<file path="src/rtl/mem_port_arbiter_pkg.sv">
// Shared types and defaults for the IF/LS memory port arbiter.
package mem_port_arbiter_pkg;

    localparam int INST_ADDR_W     = 32;
    localparam int INST_DATA_W     = 32;
    localparam int DATA_W_DEF      = 32;
    localparam int MAX_DSTREAK_DEF = 4;

    typedef enum logic [1:0] {
        OWN_NONE = 2'b00,
        OWN_IF   = 2'b01,
        OWN_LS   = 2'b10
    } owner_t;

endpackage

</file>
<file path="src/rtl/mem_port_arbiter_prio_pick.sv">
// Combinational IF/LS grant with LS priority, plus the LS win-streak counter
// that hands the next contested cycle to IF once the streak saturates.
module arb_prio_pick #(
    parameter int MAX_DSTREAK = 4
) (
    input  logic clk,
    input  logic rst,
    input  logic if_req,
    input  logic ls_req,
    output logic if_gnt,
    output logic ls_gnt
);

    localparam int SW = $clog2(MAX_DSTREAK + 1);
    localparam logic [SW-1:0] STREAK_MAX = SW'(MAX_DSTREAK);

    logic [SW-1:0] streak_reg;
    logic [SW-1:0] streak_next;
    logic          if_turn;

    assign if_turn = if_req && (streak_reg == STREAK_MAX);
    assign ls_gnt  = ~rst & ls_req & ~if_turn;
    assign if_gnt  = ~rst & if_req & ~ls_gnt;

    always_comb begin
        streak_next = streak_reg;
        if (!if_req || if_gnt) begin
            streak_next = '0;
        end else if (ls_gnt && streak_reg != STREAK_MAX) begin
            streak_next = streak_reg + 1'b1;
        end
    end

    always_ff @(posedge clk) begin
        if (rst) begin
            streak_reg <= '0;
        end else begin
            streak_reg <= streak_next;
        end
    end

endmodule

</file>
<file path="src/rtl/mem_port_arbiter.sv">
// Shares one single-port synchronous memory between the IF and LS ports of the
// core: one access per cycle, one-cycle response latency, stall on refusal.
module mem_port_arbiter
    import mem_port_arbiter_pkg::*;
#(
    parameter int ADDR_W      = INST_ADDR_W,
    parameter int DATA_W      = DATA_W_DEF,
    parameter int MAX_DSTREAK = MAX_DSTREAK_DEF
) (
    input  logic              clk,
    input  logic              rst,
    input  logic              if_req,
    input  logic [ADDR_W-1:0] if_addr,
    output logic              if_gnt,
    output logic              if_rvalid,
    output logic [DATA_W-1:0] if_rdata,
    input  logic              ls_req,
    input  logic              ls_we,
    input  logic [3:0]        ls_sel,
    input  logic [ADDR_W-1:0] ls_addr,
    input  logic [DATA_W-1:0] ls_wdata,
    output logic              ls_gnt,
    output logic              ls_rvalid,
    output logic [DATA_W-1:0] ls_rdata,
    output logic              stall_req,
    output logic              mem_en,
    output logic              mem_we,
    output logic [3:0]        mem_sel,
    output logic [ADDR_W-1:0] mem_addr,
    output logic [DATA_W-1:0] mem_wdata,
    input  logic [DATA_W-1:0] mem_rdata
);

    owner_t owner_reg;
    owner_t owner_next;

    arb_prio_pick #(
        .MAX_DSTREAK(MAX_DSTREAK)
    ) u_pick (
        .clk    (clk),
        .rst    (rst),
        .if_req (if_req),
        .ls_req (ls_req),
        .if_gnt (if_gnt),
        .ls_gnt (ls_gnt)
    );

    always_comb begin
        owner_next = OWN_NONE;
        if (ls_gnt) begin
            owner_next = OWN_LS;
        end else if (if_gnt) begin
            owner_next = OWN_IF;
        end
    end

    always_ff @(posedge clk) begin
        if (rst) begin
            owner_reg <= OWN_NONE;
        end else begin
            owner_reg <= owner_next;
        end
    end

    // A response owed from before reset must not surface in the reset cycle itself.
    assign if_rvalid = ~rst & (owner_reg == OWN_IF);
    assign ls_rvalid = ~rst & (owner_reg == OWN_LS);
    assign if_rdata  = mem_rdata;
    assign ls_rdata  = mem_rdata;

    assign stall_req = ~rst & ((if_req & ~if_gnt) | (ls_req & ~ls_gnt));
    assign mem_en    = if_gnt | ls_gnt;
    assign mem_we    = ls_gnt & ls_we;

    always_comb begin
        mem_addr  = '0;
        mem_wdata = '0;
        if (ls_gnt) begin
            mem_addr  = ls_addr;
            mem_wdata = ls_wdata;
        end else if (if_gnt) begin
            mem_addr  = if_addr;
        end
    end

    // Reads always enable every lane; LS writes use the requested byte enables.
    for (genvar gi = 0; gi < 4; gi++) begin : g_sel
        assign mem_sel[gi] = ls_gnt ? (~ls_we | ls_sel[gi]) : if_gnt;
    end

endmodule

</file>
<file path="config.mk">
export PLATFORM = asap7
export DESIGN_NAME = mem_port_arbiter
export DESIGN_NICKNAME = d
export VERILOG_FILES = /design/src/rtl/mem_port_arbiter_pkg.sv /design/src/rtl/mem_port_arbiter_prio_pick.sv /design/src/rtl/mem_port_arbiter.sv
export SDC_FILE = /design/constraint.sdc
export NUM_CORES = 1
export LEC_CHECK = 0
export BUFFER_PORTS_ARGS = -buffer_cell BUFx4_ASAP7_75t_R
export CAP_MARGIN = 5
export CORE_UTILIZATION = 29
export CORNER = BC
export DETAILED_ROUTE_END_ITERATION = 6
export PLACE_DENSITY = 0.93
export SYNTH_ARGS = -nofsm -noshare
export SYNTH_HDL_FRONTEND = slang
export SYNTH_SLANG_ARGS = --single-unit
export TNS_END_PERCENT = 1
</file>
<file path="constraint.sdc">
# times in ps, capacitances in fF
create_clock -name clk -period 200 [get_ports clk]
set_input_delay 30 -clock clk [delete_from_list [all_inputs] [get_ports clk]]
set_output_delay 30 -clock clk [all_outputs]
set_load 2 [all_outputs]
</file>
==> results of run 1 <==
## layout by cell type (no fill, tap or decap)
| cell | instances |
|---|---|
| BUFx4 | 140 |
| BUFx6f | 42 |
| AND3x1 | 36 |
| AO33x2 | 32 |
| BUFx3 | 13 |
| INVx1 | 10 |
| AND2x2 | 7 |
| BUFx4f | 7 |
| NAND2x1 | 5 |
| BUFx2 | 5 |
| DFFHQNx1 | 5 |
| AO32x1 | 4 |
| OR3x2 | 2 |
| OA211x2 | 2 |
| AO31x2 | 1 |
| OA21x2 | 1 |
| XOR2x2 | 1 |
| OAI21x1 | 1 |
## report_power, final
| group | total, mW | switching (mW) | internal (mW) | leakage [nW] |
|---|---|---|---|---|
| sequential | 0.0397 | 0.000747 | 0.0389 | 0.815 |
| combinational | 0.221 | 0.0705 | 0.151 | 27.6 |
| clock | 0.0423 | 0.0161 | 0.0262 | 0.174 |
## kinds of logic after synthesis
family,synth area share
buffers and inverters,0.381
AOI/OAI and AO/OA,0.307
xor gates and xnor gates,0.00847
DFF,0.0770
and+or+nand+nor,0.227
## metal layers
layer | global-route usage | wire length [um] | vias to the layer above
M4 | 0.0495 | 141 | 161
M7 | 0 | 0 | -
M1 | - | - | 910
M2 | 0.184 | 271 | 1201
M6 | 0.0131 | 10 | 0
M5 | 0.0583 | 94 | 37
M3 | 0.156 | 355 | 305
## metrics by stage
stage / setup WS, ps / area [sq um] / utilization
2_1_floorplan: 27.8 / 18.9 / -
3_3_place_gp: 6.00 / 33.5 / 0.532
3_5_place_dp: 5.32 / 33.5 / 0.532
4_1_cts: -14.8 / 35.4 / 0.562
5_1_grt: -13.7 / 36.7 / 0.583
6_report: -8.97 / 36.7 / 0.583
## worst max path at each step
| stage | start | end | depth (start not counted) |
|---|---|---|---|
| 2_1_floorplan | u_pick.streak_reg[0] | mem_addr[30] | 5 |
| 3_5_place_dp | if_req | mem_addr[6] | 6 |
| 6_report | u_pick.streak_reg[1] | mem_addr[17] | 5 |
| 3_3_place_gp | if_req | mem_addr[6] | 6 |
| 5_1_grt | u_pick.streak_reg[1] | mem_addr[11] | 5 |
| 4_1_cts | u_pick.streak_reg[1] | mem_addr[30] | 5 |
## Yosys cell counts
| cell type | number |
|---|---|
| AO31x2 | 1 |
| AO32x1 | 4 |
| BUFx6f | 5 |
| BUFx3 | 4 |
| NAND2x1 | 5 |
| AND3x1 | 36 |
| OA211x2 | 2 |
| AO33x2 | 32 |
| BUFx2 | 78 |
| DFFHQNx1 | 5 |
| AND2x2 | 7 |
| INVx1 | 10 |
| XOR2x2 | 1 |
| OR3x1 | 1 |
| OA21x2 | 1 |
| OAI21x1 | 1 |
## area by class of cell
cell class	count	area (sq um)	area share
Multi-Input combinational cell	92	10.4	0.283
Sequential cell	5	1.46	0.0397
Timing Repair Buffer	203	22.4	0.611
Clock buffer	4	0.292	0.00795
Tap cell	58	1.69	0.0461
Inverter	10	0.437	0.0119
## repair_timing
action / in CTS / in global routing
hold buffers: 0 / 0
gates cloned: 2 / 7
setup buffers: 1 / 3
pin swaps: 29 / 13
setup endpoints to repair: 54 / 71
gates resized for setup: 62 / 26
## worst max-delay path, stage by stage (launching register included)
cell and delay (ps):
DFFHQNx1 40, INVx1 13, OR3x2 34, BUFx3 21, AO33x2 30, BUFx6f 13
==> metrics.yaml, run 1 <==
status: "finished with violations"
violations: "negative setup slack"
drv_slew: 0
synth-seq-cells: 5
holdPathStages: 3
numPortBuffers: 179
yosysSeqAreaShare: 0.0770
hold_viol: 0
fmax_mhz: 4790
clkSinkCount: 5
syn_to_final_growth_pct: 93.9
vias: 2614
synthTopCellsByArea: "BUFx2, AO33x2, AND3x1, DFFHQNx1, BUFx6f"
rows: 29
grt_max_degree: 38
min_from: "if_req"
start_util: 0.300
relSlewSlack: 0.865
min_to: "u_pick.streak_reg[1]"
yosysTopAreaCellShare: 0.300
p_total_mw: 0.303
yosysWarnings: 1
setup_viol: 54
worst_setup_path_start_kind: "flop"
place_inst: 355
routedWlPerCell_um: 2.35
drt-initial-drc-count: 107
largest_register_ffs: 3
drive_gt1_frac: 0.806
dieHeight_um: 10.1
dieArea_sq_um: 102
cts-root-buf: "BUFx2"
path_max_fanout: 7
min_path_type: "in -> reg"
cts.path.max_buffers: 2
min_period_ps: 209
p_per_area_nw_per_um2: 8260
final.setup_skew_ps: 1.17
rr_startpoint: "u_pick.streak_reg[1]"
avgSynthCellArea_sq_um: 0.0981
drv_cap: 0
fin_nets: 452
rr_endpoint: "owner_reg[1]"
wl_um: 874
synth_nets: 330
total_leakage_power_nw: 28.6
grt_usage: 0.0917
via_per_inst: 7.03
final_cells: 372
first_global_vias: 2381
io_pins: 276
cts_tree: "done"
holdWs_ps: 40.8
min_period_over_period: 1.04
worstPathArrival_ps: 179
n_antenna_cell: 0
crit_required_ps: 170
globalplace.congestion: 0.570
path_clk_slew_ps: 10
setup-tns-final_ps: -310
drc: 0
synth_cells: 193
cts_inserted_buffers: 3
rsz0062_at_grt: "yes"
path_class: "reg -> out"
clkLatencyLatePin_ps: 26
gr-total-overflow: 0
postRouteAntennaNets: 0
synth_area_sq_um: 18.9
timing.final.ws_setup_ps: -8.97
die_w_um: 10.1
yosysTopAreaCell: "BUFx2"
ir_worst_vdd_mv: 1.71
dp_hpwl_um: 646
htreeDepth: 1
reg2reg_depth: 4
grt_pass1_wl_um: 1190
tightestPinTransition_ps: 43.3
reg2reg_slack_ps: 63
fillCellCount: 310
coreArea_sq_um: 63.0
first_pass_iters: 5
cp-end-kind: "primary output"
ys_types: 16
Power figures use the tool's default switching activity.
==> run 2, diff against run 1 <==
Settings changed: RECOVER_POWER from default to 100.
==> metrics.yaml, run 2 (synthesis gave the netlist of run 1 again) <==
status: "finished with violations"
violations: "negative setup slack"
cp.buffers_inverters: 3  # unchanged
ir_worst_vdd_mv: 1.71  # about the same
timing.final.ws_setup_ps: -9.46  # -0.484 ps
min_period_ps: 209  # +0.484 ps
cp-startpoint: "u_pick.streak_reg[1]"
p_per_area_nw_per_um2: 8260  # about the same
min_from: "if_req"
postRouteAntennaNets: 0  # unchanged
cp_slowest_stage_delay_ps: 40  # about the same
crit_chain: "INVx1 > OR3x2 > BUFx3 > AO33x2 > BUFx6f"
drv_cap: 0  # unchanged
n_antenna_cell: 0  # unchanged
htreeDepth: 1  # unchanged
final.setup_skew_ps: 1.15  # -0.0170 ps
drc: 0  # unchanged
crit_path_top_delay_cell: "DFFHQNx1"
clkLatencyLatePin_ps: 26  # about the same
drt-initial-drc-count: 107  # unchanged
cts-root-buf: "BUFx2"
worst_setup_path_start_kind: "flop"
holdWs_ps: 40.9  # +0.0904 ps
via_per_inst: 7.04  # +0.19%
cp-end-kind: "primary output"
rows: 29  # unchanged
grt_pass1_wl_um: 1190  # unchanged
wl_um: 872  # -0.23%
vias: 2619  # +0.19%
path_delay_family: "buffers and inverters"
dieHeight_um: 10.1  # unchanged
path_max_fanout: 7  # unchanged
numPortBuffers: 179  # unchanged
grt_usage: 0.0917  # unchanged
min_to: "u_pick.streak_reg[1]"
gr-total-overflow: 0  # unchanged
setup_viol: 56  # +3.7%
relSlewSlack: 0.869  # +0.00385
min_period_over_period: 1.05  # +0.00242
cts.path.max_buffers: 2  # unchanged
final_cell_mix: "BUFx4, BUFx6f, AND3x1"
crit_required_ps: 170  # about the same
fin_nets: 452  # unchanged
drv_slew: 0  # unchanged
coreArea_sq_um: 63.0  # unchanged
first_pass_iters: 4  # -1
clkSinkCount: 5  # unchanged
worstPathArrival_ps: 179  # about the same
routedWlPerCell_um: 2.34  # -0.23%
reg2reg_slack_ps: 63  # about the same
largest_register_ffs: 3  # unchanged
rr_endpoint: "owner_reg[1]"
final_common_cell: "BUFx4"
io_pins: 276  # unchanged
total_leakage_power_nw: 28.6  # -0.15%
holdPathStages: 3  # unchanged
cts_tree: "done"
fmax_mhz: 4770  # -0.23%
final_util: 0.582  # about the same
hold_viol: 0  # unchanged
min_path_type: "in -> reg"
globalplace.congestion: 0.570  # unchanged
start_util: 0.300  # unchanged
reg2reg_depth: 4  # unchanged
syn_to_final_growth_pct: 93.8  # about the same
first_global_vias: 2381  # unchanged
grt_max_degree: 38  # unchanged
dp_hpwl_um: 646  # unchanged
fillCellCount: 311  # +0.32%
path_class: "reg -> out"
rsz0062_at_grt: "yes"
crit_cells: 5  # unchanged
rr_startpoint: "u_pick.streak_reg[1]"
die_w_um: 10.1  # unchanged
cts_inserted_buffers: 3  # unchanged
dieArea_sq_um: 102  # unchanged
path_clk_slew_ps: 10  # about the same
drive_gt1_frac: 0.806  # unchanged
tightestPinTransition_ps: 42.1  # -1.23 ps
## run 2: changes by cell type in the layout (fill, tap and decap cells not counted)
| cell | before | now |
|---|---|---|
| BUFx2 | 5 | 6 |
| BUFx3 | 13 | 12 |
## run 2: timing repair
item                                    CTS  global route
endpoints found under the setup margin   54            71
resized for setup                        62            26
hold endpoints to repair                  0             0
pin swaps                                29            13
hold buffers                              0             0
gates cloned                              2             7
setup buffers                             1             3
## run 2: report_power, final
part	switching, mW	internal, mW	total (mW)
Clock	0.0161	0.0262	0.0423
Sequential	0.000735	0.0389	0.0397
Combinational	0.0704	0.150	0.221
Total	0.0872	0.216	0.303
## run 2: worst max-delay path by stage
stage / endpoint / slack [ps]
2_1_floorplan: mem_addr[30] / 28
3_3_place_gp: mem_addr[6] / 6
3_5_place_dp: mem_addr[6] / 5
4_1_cts: mem_addr[30] / -15
5_1_grt: mem_addr[11] / -14
6_report: mem_addr[17] / -9
## run 2: cell type report
type / count / area (sq um) / area share
multi-input cells: 92 / 10.4 / 0.283
inverters: 10 / 0.437 / 0.0119
well taps: 58 / 1.69 / 0.0461
flip-flops and latches: 5 / 1.46 / 0.0397
repair buffers: 203 / 22.4 / 0.611
clock buffers: 4 / 0.292 / 0.00795
## run 2: metrics by stage
step | total power [mW] | cell area (sq um) | setup slack [ps] | cells | setup TNS [ps]
final | 0.303 | 36.7 | -9.46 | 372 | -330
after global routing | 0.312 | 36.7 | -13.7 | 372 | -641
after CTS | 0.299 | 35.4 | -14.8 | 362 | -468
after detailed placement | 0.243 | 33.5 | 5.32 | 355 | 0
after global placement | 0.242 | 33.5 | 6.00 | 355 | 0
after floorplan | 0.154 | 18.9 | 27.8 | 193 | 0
## run 2: metal layers
layer | wire length, um | track usage
M7 | 0 | 0
M3 | 355 | 0.156
M5 | 94 | 0.0583
M6 | 10 | 0.0131
M4 | 145 | 0.0495
M2 | 266 | 0.184
## run 2: tightest hold or removal path: stages
cell and delay [ps]:
BUFx4 17, AND3x1 15, AND2x2 16
==> run 3, diff against run 2 <==
Settings changed: ABC_AREA from default to 1, ABC_CLOCK_PERIOD_IN_PS from default to 200, CORE_MARGIN from default to 1, CORE_UTILIZATION 29 to 35, PLACE_DENSITY 0.93 to 0.94.
==> metrics.yaml, run 3 <==
status: "finished with violations"
violations: "negative setup slack"
multiInputGateArea_sq_um: 18.5  # +78%
cp_slowest_stage_delay_ps: 42  # +2 ps
setup_viol: 68  # +21%
synth_top_flop_cell: "DFFHQNx1"
clkLatencyLatePin_ps: 26  # about the same
synth_cells: 262  # +36%
start_util: 0.358  # +0.0573
via_per_inst: 5.84  # -17%
dp_hpwl_um: 721  # +11%
worst_setup_path_start_kind: "flop"
crit_required_ps: 170  # about the same
holdWs_ps: 37.8  # -3.06 ps
path_class: "reg -> out"
gr-total-overflow: 0  # unchanged
clkSinkCount: 5  # unchanged
globalplace.congestion: 0.557  # -2.2%
total_leakage_power_nw: 30.3  # +6.0%
cts.path.max_buffers: 2  # unchanged
tightestPinTransition_ps: 52.9  # +10.9 ps
cp.buffers_inverters: 3  # unchanged
largest_register_ffs: 3  # unchanged
synth-seq-cells: 5  # unchanged
yosysTopAreaCellShare: 0.209  # -0.0916
min_from: "ls_req"
cp-startpoint: "u_pick.streak_reg[1]"
path_max_fanout: 11  # +4
rsz0062_at_grt: "yes"
min_path_type: "in -> reg"
coreArea_sq_um: 75.1  # +19%
io_pins: 276  # unchanged
path_delay_family: "buffers and inverters"
routedWlPerCell_um: 1.82  # -22%
crit_path_top_delay_cell: "DFFHQNx1"
post-synth-top-count-cell: "BUFx2"
min_period_ps: 206  # -3.26 ps
synthTopCellsByArea: "BUFx2, NAND3x1, OAI21x1, OA21x2, NAND2x1"
drv_cap: 0  # unchanged
ys_types: 19  # +3
vias: 2621  # +0.076%
seqCellArea_sq_um: 1.46  # unchanged
worstPathArrival_ps: 176  # -3 ps
dieHeight_um: 10.8  # +6.8%
drive_gt1_frac: 0.636  # -0.169
first_pass_iters: 3  # -1
synth_nets: 399  # +21%
drc: 0  # unchanged
cts-root-buf: "BUFx2"
cts_tree: "done"
path_clk_slew_ps: 9  # about the same
grt_pass1_wl_um: 1240  # +4.1%
grt_max_degree: 25  # -34%
final_cell_mix: "BUFx4, OAI21x1, NAND2x1"
synth_area_sq_um: 26.9  # +42%
p_total_mw: 0.360  # +19%
syn_to_final_growth_pct: 63.2
avgSynthCellArea_sq_um: 0.103  # +4.6%
die_w_um: 10.8  # +6.8%
final.setup_skew_ps: 1.04  # -0.112 ps
fillCellCount: 365  # +17%
rows: 32  # +10%
ir_worst_vdd_mv: 1.82  # +6.4%
dieArea_sq_um: 116  # +14%
crit_chain: "AND2x2 > AOI21x1 > BUFx6f > BUFx12f > OAI21x1 > NAND2x1 > BUFx4"
ys_async_sr_fraction: 0  # unchanged
place_inst: 438  # +23%
relSlewSlack: 0.835  # -0.0339
cp-end-kind: "primary output"
synthTopCellsByCount: "BUFx2, OAI21x1, NAND2x1, NAND3x1, OA21x2"
yosysSeqAreaShare: 0.0543  # -0.0228
grt_usage: 0.0822  # -0.00953
p_per_area_nw_per_um2: 8200  # -0.68%
fin_nets: 523  # +16%
drt-initial-drc-count: 16  # -85%
n_antenna_cell: 0  # unchanged
rr_startpoint: "u_pick.streak_reg[2]"
timing.final.ws_setup_ps: -6.20  # +3.26 ps
cts_inserted_buffers: 3  # unchanged
htreeDepth: 1  # unchanged
final_common_cell: "BUFx4"
first_global_vias: 2706  # +14%
hold_viol: 0  # unchanged
yosysWarnings: 1  # unchanged
drv_slew: 0  # unchanged
final_cells: 449  # +21%
min_period_over_period: 1.03  # -0.0163
fmax_mhz: 4850  # +1.6%
postRouteAntennaNets: 0  # unchanged
final_area_sq_um: 43.9  # +20%
wl_um: 816  # -6.4%
yosysTopAreaCell: "BUFx2"
numPortBuffers: 179  # unchanged
place_area_sq_um: 42.4  # +27%
[run 3: changes by cell type after synthesis, moves of 3 or more]
cell	before	now
OAI21x1	1	39
AND3x1	36	2
NAND3x1	0	34
AO33x2	32	0
NAND2x1	5	36
OA21x2	1	32
NOR2x1	0	8
AND2x2	7	1
AO32x1	4	0
INVx1	10	13
[run 3: per-layer routing]
metal	vias up	routed length, um	share of wire	global-route usage
M1	1045	-	-	-
M2	1175	235	0.29	0.140
M7	-	0	0	0
M6	0	7	0.0086	0.00859
M5	24	109	0.13	0.0563
M4	161	137	0.17	0.0509
M3	216	327	0.40	0.155
[run 3: path summary, 6_finish.rpt]
check,end,cells after the start,slack (ps)
setup / recovery,mem_addr[18],7,-6
hold / removal,u_pick.streak_reg[2],4,38
setup reg to reg,owner_reg[0],3,73
hold reg to reg,u_pick.streak_reg[2],3,58
[run 3: repair_timing]
| item | 4_1_cts | 5_1_grt |
|---|---|---|
| gates resized for setup | 16 | 2 |
| pin swaps | 2 | 1 |
| hold buffers | 0 | 0 |
| endpoints found under the setup margin | 69 | 69 |
| setup buffers | 3 | 0 |
| cloned | 4 | 0 |
[run 3: cell type report]
| class | count | area share |
|---|---|---|
| clock buffer | 4 | 0.00665 |
| multi-input combinational | 160 | 0.421 |
| sequential | 5 | 0.0332 |
| tap | 64 | 0.0426 |
| timing repair buffer | 202 | 0.482 |
| inverter | 14 | 0.0150 |
[run 3: cells by family after synthesis]
kind of cell | after synthesis | synth area share
buffers and inverters | 97 | 0.259
and+or+nand+nor | 85 | 0.378
AOI/OAI and AO/OA | 74 | 0.303
DFF | 5 | 0.0543
xor gates and xnor gates | 1 | 0.00597
[run 3: power by group]
group | internal (mW) | leakage (nW) | switching (mW)
clock | 0.0262 | 0.174 | 0.0154
combinational | 0.164 | 29.3 | 0.114
sequential | 0.0389 | 0.815 | 0.000745
total | 0.230 | 30.3 | 0.130
[run 3: worst min-delay path, cell delays in order]
cell and delay, ps:
BUFx4 18, NAND3x1 9, OAI21x1 9, AOI21x1 7
[run 3: through the flow]
stage / TNS [ps] / setup slack (ps) / util
6_report: -280 / -6.20 / 0.584
4_1_cts: -312 / -6.65 / 0.583
5_1_grt: -750 / -13.5 / 0.584
3_3_place_gp: 0 / 2.72 / 0.565
3_5_place_dp: 0 / 1.05 / 0.565
2_1_floorplan: 0 / 20.7 / -
